$ cat src/rtl/vend_change_controller_pkg.sv
// ============================================================================
// Module  : vend_change_controller_pkg
// Brief   : Shared coin codes, coin values, credit ceiling and FSM states
// Revision: 1.0 - initial release
// ============================================================================
`default_nettype none

package vend_change_controller_pkg;

  localparam logic [1:0] COIN_1   = 2'b00;
  localparam logic [1:0] COIN_2   = 2'b01;
  localparam logic [1:0] COIN_5   = 2'b10;
  localparam logic [1:0] COIN_BAD = 2'b11;

  localparam logic [2:0] COIN_1_VAL = 3'd1;
  localparam logic [2:0] COIN_2_VAL = 3'd2;
  localparam logic [2:0] COIN_5_VAL = 3'd5;

  localparam int MAX_CREDIT = 15;

  typedef enum logic [1:0] {
    IDLE    = 2'd0,
    COLLECT = 2'd1,
    VEND    = 2'd2,
    CHANGE  = 2'd3
  } state_t;

  // Unit value of a coin code; the invalid code is worth nothing.
  function automatic logic [2:0] coin_value(input logic [1:0] code);
    case (code)
      COIN_1:  coin_value = COIN_1_VAL;
      COIN_2:  coin_value = COIN_2_VAL;
      COIN_5:  coin_value = COIN_5_VAL;
      default: coin_value = 3'd0;
    endcase
  endfunction

endpackage

`default_nettype wire

$ cat src/rtl/comparator_4bit.sv
// ============================================================================
// Module  : comparator_4bit
// Brief   : Unsigned 4-bit magnitude comparator, a_ge_b = (a >= b)
// Revision: 1.0 - initial release
// ============================================================================
`default_nettype none

module comparator_4bit (
  input  logic [3:0] a,
  input  logic [3:0] b,
  output logic       a_ge_b
);

  assign a_ge_b = (a >= b);

endmodule

`default_nettype wire

$ cat src/rtl/vend_change_controller.sv
// ============================================================================
// Module  : vend_change_controller
// Brief   : Credit accumulation, vend decision and coin-by-coin change return
// Revision: 1.0 - initial release
// ============================================================================
`default_nettype none

module vend_change_controller
  import vend_change_controller_pkg::*;
#(
  parameter int CREDIT_W   = 4,
  parameter int MAX_CREDIT = vend_change_controller_pkg::MAX_CREDIT
) (
  input  logic                clk,
  input  logic                rst,
  input  logic                coin_valid,
  input  logic [1:0]          coin_code,
  input  logic                sel_valid,
  input  logic [CREDIT_W-1:0] sel_price,
  input  logic                cancel,
  input  logic                change_ack,
  output logic [CREDIT_W-1:0] credit,
  output logic                coin_reject,
  output logic                vend,
  output logic                insufficient,
  output logic                change_valid,
  output logic [1:0]          change_code,
  output logic                busy
);

  state_t              r_state;
  state_t              w_state_nxt;
  logic [CREDIT_W-1:0] r_credit;
  logic [CREDIT_W-1:0] w_credit_nxt;
  logic                r_coin_reject;
  logic                r_vend;
  logic                r_insufficient;
  logic                w_reject_nxt;
  logic                w_vend_nxt;
  logic                w_insuf_nxt;

  logic                w_ge;
  logic [CREDIT_W:0]   w_sum;
  logic                w_coin_ok;
  logic [1:0]          w_greedy;
  logic [CREDIT_W-1:0] w_change_val;
  logic [CREDIT_W-1:0] w_change_rem;

  comparator_4bit u_cmp (
    .a      (r_credit),
    .b      (sel_price),
    .a_ge_b (w_ge)
  );

  // One extra bit on the sum so an overflowing coin is caught before it wraps.
  assign w_sum     = {1'b0, r_credit} + (CREDIT_W+1)'(coin_value(coin_code));
  assign w_coin_ok = (coin_code != COIN_BAD) && (w_sum <= (CREDIT_W+1)'(MAX_CREDIT));

  // Greedy coin depends only on the credit register, so it holds until an ack.
  assign w_greedy = (r_credit >= CREDIT_W'(COIN_5_VAL)) ? COIN_5 :
                    (r_credit >= CREDIT_W'(COIN_2_VAL)) ? COIN_2 : COIN_1;
  assign w_change_val = CREDIT_W'(coin_value(w_greedy));
  assign w_change_rem = r_credit - w_change_val;

  always_comb begin
    w_state_nxt  = r_state;
    w_credit_nxt = r_credit;
    w_reject_nxt = 1'b0;
    w_vend_nxt   = 1'b0;
    w_insuf_nxt  = 1'b0;
    case (r_state)
      IDLE, COLLECT: begin
        if (cancel) begin
          w_reject_nxt = coin_valid;
          if (r_state == COLLECT) w_state_nxt = CHANGE;
        end else if (sel_valid) begin
          w_reject_nxt = coin_valid;
          if (w_ge) begin
            w_credit_nxt = r_credit - sel_price;
            w_vend_nxt   = 1'b1;
            w_state_nxt  = VEND;
          end else begin
            w_insuf_nxt = 1'b1;
          end
        end else if (coin_valid) begin
          if (w_coin_ok) begin
            w_credit_nxt = w_sum[CREDIT_W-1:0];
            w_state_nxt  = COLLECT;
          end else begin
            w_reject_nxt = 1'b1;
          end
        end
      end
      VEND: begin
        w_reject_nxt = coin_valid;
        w_state_nxt  = (r_credit != '0) ? CHANGE : IDLE;
      end
      CHANGE: begin
        w_reject_nxt = coin_valid;
        if (change_ack) begin
          w_credit_nxt = w_change_rem;
          if (w_change_rem == '0) w_state_nxt = IDLE;
        end
      end
      default: w_state_nxt = IDLE;
    endcase
  end

  always_ff @(posedge clk or posedge rst) begin
    if (rst) begin
      r_state        <= IDLE;
      r_credit       <= '0;
      r_coin_reject  <= 1'b0;
      r_vend         <= 1'b0;
      r_insufficient <= 1'b0;
    end else begin
      r_state        <= w_state_nxt;
      r_credit       <= w_credit_nxt;
      r_coin_reject  <= w_reject_nxt;
      r_vend         <= w_vend_nxt;
      r_insufficient <= w_insuf_nxt;
    end
  end

  // Change outputs decode the state register, so reset clears them at once.
  assign change_valid = (r_state == CHANGE);
  assign change_code  = change_valid ? w_greedy : 2'b00;
  assign busy         = (r_state == VEND) || (r_state == CHANGE);
  assign credit       = r_credit;
  assign coin_reject  = r_coin_reject;
  assign vend         = r_vend;
  assign insufficient = r_insufficient;

endmodule

`default_nettype wire

$ cat config.mk
export PLATFORM = ihp-sg13g2
export DESIGN_NAME = vend_change_controller
export DESIGN_NICKNAME = d
export VERILOG_FILES = /design/src/rtl/vend_change_controller_pkg.sv /design/src/rtl/comparator_4bit.sv /design/src/rtl/vend_change_controller.sv
export SDC_FILE = /design/constraint.sdc
export NUM_CORES = 1
export LEC_CHECK = 0
export ABC_AREA = 0
export BUFFER_PORTS_ARGS = -buffer_cell sg13g2_buf_2
export CAP_MARGIN = 30
export CORE_AREA = 20 20 83 86
export DETAILED_ROUTE_END_ITERATION = 16
export DIE_AREA = 0 0 103 106
export PLACE_DENSITY = 0.75
export SYNTH_ARGS = -nofsm -noshare
export SYNTH_HDL_FRONTEND = slang
export SYNTH_SLANG_ARGS = --single-unit
export TNS_END_PERCENT = 100
$ cat constraint.sdc
create_clock -name clk -period 1.58 [get_ports clk]
set_input_delay 0.158 -clock clk [delete_from_list [all_inputs] [get_ports clk]]
set_output_delay 0.158 -clock clk [all_outputs]
set_load 0.01 [all_outputs]
==> results.md, run 1 <==
* # Taps at 0
* Clk pwr share at 5.9%
* Cell count after synthesis at 134
* Min Hold Slack at 181.2 ps
* Leakage Power at 121.8 nW
* Seq/Total Area, Yosys at 25.34%
* IO buf count at 22
* Net switching power at 0.0005886 W
* Ant diodes at 0
* Hold Path Cell Cnt at 3
* Count leader, synth: o21ai_1
* Final nets at 174
* Ranking of synthesized cells by area: dfrbpq_1, o21ai_1, nand3_1, buf_16, a21oi_1
* Yosys warns at 1
* CP arrival at 1380 ps
* Max-Cap Viols at 0
* Yosys cell types at 33
* Least-Margin Pin Slew at 254.8 ps
* Core area at 3774 um^2
* CTS root buf: buf_2
* I/O pins at 23
* Reg2reg setup slack at 240 ps
* Fraction of layout cells with a size suffix above 1 at 20.50%
* Largest net degree at the start of global routing at 9
* Initial Util at 46.11%
* First-pass GRT wire length at 6026 um
* Worst stage delay on the critical path at 270 ps
* Htree depth at 1
* Skew-Pair Late Insertion Delay at 150 ps
* Largest area contributor in the netlist: dfrbpq_1
* Die W at 103 um
* Initial antenna violation count at 0
* Clk_skew at 1.593 ps
* Row count at 16
* Total die area at 10920 um^2
* F_max at 748.7 MHz
* Final instance area at 1871 um^2
* Vias in the first global route at 974
* Gpl congestion at 0.5082
* Iter 0 DRT Violations at 76
* Outcome: finished clean
* Crit path time final at 1336 ps
* GRT Total Usage at 4.903%
* Crit end category: flop
* Area after DPL at 1838 um^2
* Synth Cell Area at 1740 um^2
* Synth Register Bits at 9
* FF-to-FF path depth at 7
* Num Clock Sinks at 9
* Sw Ratio at 41.79%
* CP Buf/Inv Count at 1
* Detailed Place HPWL at 3182 um
* Final ANT Viol Nets at 0
* Via count at 1016
* Hold Vio Cnt, Final at 0
* Routed length per instance at 23.32 um
* Crit Path Max Fanout at 7
* Die height at 106 um
* Cts bufs inserted at 3
* Area grow syn2layout at 7.508%
* 1st-pass router iterations at 4
* Pint at 0.0008198 W
* DR vias/cell at 6.311
* Final period util at 84.54%
* Metal3 WL at 1671 um
* CTS tree: done
* Setup Crit Path Kind: flop to flop
* Avg Cell Area, Syn at 12.99 um^2
* Wl on Metal2 at 1986 um
* Slew Viols, Final at 0
* Maximum VDD drop at 4188 uV
* Crit path depth at 7
* Post-CTS Setup Bufs at 0
* PD cells at 752.9 nW/um^2
* Ys flop type: dfrbpq_1
* Max clock buf depth at 2
* Synthesized Nets at 146
* Critical path launch point type: flop
* Crit path cell chain: buf_1 -> nor2b_2 -> mux2_1 -> nand3_1 -> a22oi_1 -> and4_1 -> a21o_1
* Routed WL at 3754 um
* Max-fanout violation count at 0
* Residual DRC at 0
* Crit-path leading delay family: simple AND/OR/NAND/NOR gates
* RSZ-0062 raised after global routing: false
* Min-delay worst type: input port to flop
* Setup TNS at 0 ps
* Commonest cells post-synth: o21ai_1, nand2_1, nand3_1, nor2_1, inv_1
* Hold-fix buffers, CTS at 0
* Total gr overflow at 0
* Clk pin slew, worst setup/hold paths at 50 ps
* CP max-delay cell: dfrbpq_1
* CP Data Required Time at 1620 ps
* Post-synth top area share at 25.34%
* Slew headroom at 89.84%
* Final setup fails at 0
* Share of power burned in registers at 36.5%
* Post-CTS sizing at 0
* DR WL Metal4 at 96 um
* Logic pwr share at 57.6%
worst register-to-register path: stages, from the launching register on:
cell and delay [ps]:
dfrbpq_1 270, buf_1 160, nor2b_2 150, mux2_1 110
nand3_1 80, a22oi_1 180, and4_1 190, a21o_1 70
registers in the layout, indices dropped and copies added, names as in the netlist:
signal / flops
vend: 1
credit: 4
r_state: 2
insufficient: 1
coin_reject: 1
cells in the final DEF (no fill, tap or decap), types with 3 or more instances in the layout:
cell and n:
buf_1 7, a21o_1 5, o21ai_1 14, dfrbpq_1 9
nor3_1 3, nand3_1 11, a221oi_1 4, nand4_1 4
or2_1 5, nor2_1 11, nand2_1 11, buf_2 25
nor2b_1 4, inv_1 11, a21oi_1 9, a22oi_1 6
power groups by stage:
stage / Clock (W) / Combinational, W / Sequential, W
final: 0.0000830 / 0.000811 / 0.000515
after global routing: 0.0000932 / 0.000897 / 0.000529
after CTS: 0.0000840 / 0.000805 / 0.000516
after detailed placement: 0 / 0.000801 / 0.000520
after global placement: 0 / 0.000784 / 0.000518
after floorplan: 0 / 0.000705 / 0.000507
layout make-up:
class	instances	area, um^2
fill	253	1903
multi-input combinational	107	1067
sequential	9	440.9
timing repair buffer	29	250.4
inverter	12	79.83
clock buffer	3	27.22
clock inverter	1	5.443
path summary, 6_finish.rpt:
kind	start	to
setup reg to reg	credit[1]	r_state[0]
setup / recovery	credit[1]	r_state[0]
hold reg to reg	r_state[0]	r_state[0]
hold / removal	coin_valid	coin_reject
min in group asynchronous	rst	vend
max in group asynchronous	rst	credit[2]
per-layer routing:
metal | vias up | global-route usage (%) | part of all wire, %
Metal2 | 451 | 13.01 | 53
Metal5 | - | 0 | 0
Metal4 | 0 | 0 | 2.6
Metal1 | 535 | - | -
Metal3 | 30 | 7.439 | 45
kinds of logic (layout without fill, tap and decap cells):
logic type | Yosys count | count (layout) | synth area share [%]
buf+inv | 18 | 45 | 13.35
xor+xnor | 3 | 3 | 2.503
compound gates | 38 | 38 | 22.72
flops | 9 | 9 | 25.34
simple gates | 64 | 64 | 34.00
mux | 2 | 2 | 2.086
metrics by stage:
stage                     util (%)  setup WS (ps)  std cells  total power [W]
after global placement       48.70          274.0        157         0.001302
after CTS                    49.57          257.3        161         0.001406
after detailed placement     48.70          273.3        157         0.001322
after global routing         49.57          167.9        161         0.001519
final                        49.57          244.3        161         0.001409
after floorplan                  -          456.2        134         0.001213
(Power assumes the default switching activity.)
==> inputs of run 2 (changes only) <==
Settings changed: ABC_AREA 0 to 1, PLACE_DENSITY 0.75 to 0.7.
Clock period 1.58 ns to 1.3 ns, I/O delays scaled along.
==> run 2 against run 1 <==
Net effect: global-route usage fell by 0.34 points; clock-buffer cell count is the same; routed wire length is 9.7% lower; via count shrank 11%; largest cell class unchanged; largest power group unchanged.
==> results.md, run 2 <==
* Pre-CTS setup slack at 88.69 ps
* PD cells at 935.9 nW/um^2
* Ant diodes at 0
* Count leader, synth: nand2_1
* Max-fanout violation count at 0
* Detailed Place HPWL at 2904 um
* Clk_skew at 5.150 ps
* 1st-pass router iterations at 6
* I/O pins at 23
* Largest net degree at the start of global routing at 9
* Die W at 103 um
* Max-Cap Viols at 0
* Cts bufs inserted at 3
* Most frequent cells in the layout: nand2_1, buf_2, nor2_1
* Post-synth top area share at 28.66%
* Core area at 3774 um^2
* Seq/Total Area, Yosys at 28.66%
* Setup slack after layout at 121.5 ps
* Cell count after synthesis at 133
* DR WL Metal4 at 120 um
* CTS tree: done
* Area grow syn2layout at 16.39%
* Synthesized Nets at 145
* Setup Crit Path Kind: flop to flop
* Crit path time final at 1179 ps
* Crit path from: credit[0]
* Largest area contributor in the netlist: dfrbpq_1
* Setup TNS at 0 ps
* Reg2reg setup slack at 120 ps
* # Taps at 0
* CP arrival at 1220 ps
* Initial antenna violation count at 0
* Gpl congestion at 0.4884
* Total die area at 10920 um^2
* IO buf count at 22
* Ys flop type: dfrbpq_1
* Final period util at 90.66%
* Final setup fails at 0
* Critical path launch point type: flop
* Least-Margin Pin Slew at 190.3 ps
* First-pass GRT wire length at 5508 um
* Hold Vio Cnt, Final at 0
* Metal3 WL at 1413 um
* Post-Route Utilization at 47.45%
* Leakage Power at 127.1 nW
* GRT Total Usage at 4.566%
* Via count at 900
* Min Hold Slack at 135.9 ps
* Iter 0 DRT Violations at 86
* Hold-fix buffers, CTS at 0
* Num Clock Sinks at 9
* Htree depth at 1
* Final ANT Viol Nets at 0
* Synth Cell Area at 1539 um^2
* Maximum VDD drop at 5840 uV
* Vias in the first global route at 865
* Avg Cell Area, Syn at 11.57 um^2
* Commonest cells post-synth: nand2_1, nor2_1, inv_1
* Initial Util at 40.77%
* Total gr overflow at 0
* Slew headroom at 92.41%
* CP Data Required Time at 1350 ps
* Synth Register Bits at 9
* Residual DRC at 0
* Crit Path Max Fanout at 7
* Wl on Metal2 at 1857 um
* Max clock buf depth at 2
* Most common cell after layout, fill and taps aside: nand2_1
* RSZ-0062 raised after global routing: false
* Worst R2R Start: credit[0]
* Routed length per instance at 20.93 um
* Yosys cell types at 22
* Ranking of synthesized cells by area: dfrbpq_1, nand2_1, nor2_1, nand3_1, nand2_2
* Fraction of layout cells with a size suffix above 1 at 32.10%
* Final nets at 175
* Max reg flops at 4
* CTS root buf: buf_2
* F_max at 848.5 MHz
* Clk pin slew, worst setup/hold paths at 60 ps
* Min-delay src: coin_valid
* Outcome: finished clean
* Slew Viols, Final at 0
* Routed WL at 3391 um
* DR vias/cell at 5.556
* Pwr Total at 0.001676 W
* Row count at 16
* Skew-Pair Late Insertion Delay at 160 ps
* Die height at 106 um
* Yosys warns at 1
* Crit end category: flop
* Min-delay worst type: input port to flop
run 2: cell types whose count changed after synthesis, moves of 3 or more:
cell	delta
nor2_1	+7
xnor2_1	+3
or2_1	-5
a221oi_1	-3
a21o_1	-4
nand4_1	-4
nor2_2	+4
o21ai_1	-8
a22oi_1	-6
nand2_2	+7
nand2_1	+21
run 2: stage by stage:
step | std cells | cell area, um^2
after floorplan | 133 | 1539
after global placement | 157 | 1736
after detailed placement | 157 | 1736
after CTS | 161 | 1769
after global routing | 162 | 1791
final | 162 | 1791
run 2: layout make-up:
type / count / area (um^2)
clock buffer: 3 / 27.22
timing repair buffer: 26 / 235.9
sequential: 9 / 446.3
fill: 263 / 1983
clock inverter: 1 / 5.443
multi-input combinational: 108 / 981.6
inverter: 15 / 94.35
run 2: power breakdown:
part           internal, W  switching (W)
clock network    0.0000481      0.0000578
logic             0.000389       0.000541
registers         0.000533       0.000107
total             0.000970       0.000706
run 2: worst paths after layout:
path | to | cells after the start
min | coin_reject | 3
max | credit[2] | 11
min in group asynchronous | r_state[0] | 2
min reg2reg | r_state[0] | 2
max in group asynchronous | coin_reject | 3
max reg2reg | credit[2] | 11
run 2: critical path, cell delays in order, from the launching register on:
cell	delay, ps
dfrbpq_2	240
nor2_1	80
nor3_2	160
nand2_2	110
nand2_2	50
nand2_2	60
nand3_1	60
nand2_1	70
nand3_1	50
buf_4	100
nand2_1	50
nand2_1	40
run 2: logic make-up (layout without fill, tap and decap cells):
family / count (synthesis) / in the layout / share of synthesized area (%)
AND/OR/NAND/NOR: 84 / 84 / 46.58
AO/OA/AOI/OAI: 18 / 18 / 11.56
buffers and inverters: 16 / 45 / 7.547
flip-flops: 9 / 9 / 28.66
XOR/XNOR: 6 / 6 / 5.660
run 2: what timing repair did:
item                                    4_1_cts  5_1_grt
setup buffers                                 0        1
endpoints found under the setup margin        0        6
resized for setup                             0        4
run 2: per-layer routing:
layer / GRT usage [%] / part of all wire (%) / vias to the layer above
Metal3: 6.221 / 42 / 29
Metal5: 0 / 0 / -
Metal2: 13.10 / 55 / 380
Metal4: 0 / 3.5 / 0
Metal1: - / - / 491
==> inputs of run 3 (changes only) <==
Clock period 1.3 ns to 1.31 ns, I/O delays scaled along.
==> run 3 against run 2 <==
Net effect: die area stayed put; first-iteration DRC count stayed put; cell area is 0.10% lower; maximum frequency hardly changed; clock power hardly changed; via count stayed put; cell count stayed put; total power is 0.90% lower; critical path type unchanged; largest cell class unchanged; largest power group unchanged.
==> results.md, run 3 (same netlist as run 2, synthesis figures left out) <==
* I/O pins at 23
* CP arrival at 1220 ps
* First-pass GRT wire length at 5508 um
* GRT Total Usage at 4.566%
* CP Data Required Time at 1360 ps
* Clk pin slew, worst setup/hold paths at 60 ps
* CTS root buf: buf_2
* Pwr Total at 0.001661 W
* Final ANT Viol Nets at 0
* Wl on Metal2 at 1857 um
* Residual DRC at 0
* Total gr overflow at 0
* Largest net degree at the start of global routing at 9
* Setup TNS at 0 ps
* Max-Cap Viols at 0
* Share of power burned in registers at 38.2%
* Num Clock Sinks at 9
* CP max-delay cell: dfrbpq_2
* Most common cell on crit path: nand2_1
* Max clock buf depth at 2
* Metal3 WL at 1413 um
* Crit Path Max Fanout at 7
* F_max at 848.0 MHz
* PD cells at 928.4 nW/um^2
* Final nets at 175
* Htree depth at 1
* Critical path launch point type: flop
* Outcome: finished clean
* Row count at 16
* Initial antenna violation count at 0
* Clk_skew at 5.150 ps
* Worst stage delay on the critical path at 240 ps
* Max-fanout violation count at 0
* DR WL Metal4 at 120 um
* Crit path cell chain: inv_1 -> nor2_1 -> inv_2 -> nand3_1 -> nand2_1 -> o21ai_1 -> nand2_1 -> nand2_1 -> nor2_2 -> nand2_1 -> nand2_1 -> nand2_1
* Gpl congestion at 0.4884
* Setup Crit Path Kind: flop to flop
* Skew-Pair Late Insertion Delay at 160 ps
* Crit-path leading delay family: simple AND/OR/NAND/NOR gates
* Min-delay worst type: input port to flop
* Slew Viols, Final at 0
* Area grow syn2layout at 16.27%
* IO buf count at 22
* Filler cells at 264
* CP Buf/Inv Count at 2
* Die W at 103 um
* RSZ-0062 raised after global routing: false
* Final setup fails at 0
* Net switching power at 0.0006995 W
* Most frequent cells in the layout: nand2_1, buf_2, nor2_1
* Slew headroom at 92.41%
* Most common cell after layout, fill and taps aside: nand2_1
* Routed length per instance at 20.93 um
* Ant diodes at 0
* Cts bufs inserted at 3
* Area of the multi-input gates at 981.6 um^2
* Pint at 0.0009613 W
* Leakage Power at 127.1 nW
* Storage element area at 446.3 um^2
* Fraction of layout cells with a size suffix above 1 at 31.48%
* Via count at 900
* Sw Ratio at 42.12%
* Detailed Place HPWL at 2904 um
* Hold Vio Cnt, Final at 0
* Die height at 106 um
* # Taps at 0
* Total die area at 10920 um^2
* Core area at 3774 um^2
* Max reg flops at 4
* Least-Margin Pin Slew at 190.3 ps
* 1st-pass router iterations at 6
* Crit end category: flop
* Clk pwr share at 6.3%
* Vias in the first global route at 865
* Iter 0 DRT Violations at 86
* Initial Util at 40.77%
* Final period util at 90.02%
* Maximum VDD drop at 5795 uV
* Crit path time final at 1179 ps
* DR vias/cell at 5.556
* Routed WL at 3391 um
* Logic pwr share at 55.5%
* CTS tree: done
==> run 3: cell count changes in the layout (fill, tap and decap cells not counted) <==
cell,before,now
inv_1,11,12
inv_2,4,3
==> run 3: final timing paths <==
check | startpoint | to | slack [ps] | cells after the start
max in group asynchronous | rst | coin_reject | 830 | 3
worst min-delay path | coin_valid | coin_reject | 140 | 3
min in group asynchronous | rst | r_state[0] | 220 | 2
worst max register to register | credit[2] | r_state[0] | 130 | 12
worst min register to register | r_state[0] | r_state[0] | 340 | 2
worst max-delay path | credit[2] | r_state[0] | 130 | 12
==> run 3: stage by stage <==
step	hold WS (ps)	worst slack [ps]	cells	util [%]	cell area [um^2]
6_report	136.9	130.7	162	47.40	1789
3_5_place_dp	299.3	98.69	157	46.01	1736
2_1_floorplan	210.4	273.4	133	-	1539
4_1_cts	132.0	78.58	161	46.88	1769
3_3_place_gp	301.1	136.7	157	46.01	1736
5_1_grt	144.9	2.101	162	47.40	1789
==> run 3: power by group through the flow <==
stage / sequential (W) / combinational, W / clock [W]
2_1_floorplan: 0.000613 / 0.000674 / 0
3_3_place_gp: 0.000627 / 0.000882 / 0
3_5_place_dp: 0.000633 / 0.000907 / 0
4_1_cts: 0.000628 / 0.000910 / 0.000111
5_1_grt: 0.000652 / 0.00104 / 0.000120
6_report: 0.000634 / 0.000922 / 0.000105
==> run 3: repair_timing <==
item,in CTS,in global routing
endpoints found under the setup margin,0,6
resized for setup,0,3
hold buffers,0,0
setup buffers,0,1
==> run 3: tightest hold or removal path, delay by kind of cell <==
family,cells,cell delay (ps)
buf+inv,2,90
compound gates,1,30
==> run 3: final cells by class <==
| cell class | count | share of cell area, % |
|---|---|---|
| clock inverters | 1 | 0.3043 |
| repair buffers | 26 | 13.18 |
| clock buffers | 3 | 1.521 |
| inverters | 15 | 5.172 |
| flip-flops and latches | 9 | 24.95 |
| multi-input cells | 108 | 54.87 |
==> run 3: routing by layer <==
metal   part of all wire [%]  track usage, %  vias to the layer above
Metal5                     0               0                        -
Metal4                   3.5               0                        0
Metal3                    42           6.221                       29
Metal2                    55           13.10                      380
Metal1                     -               -                      491
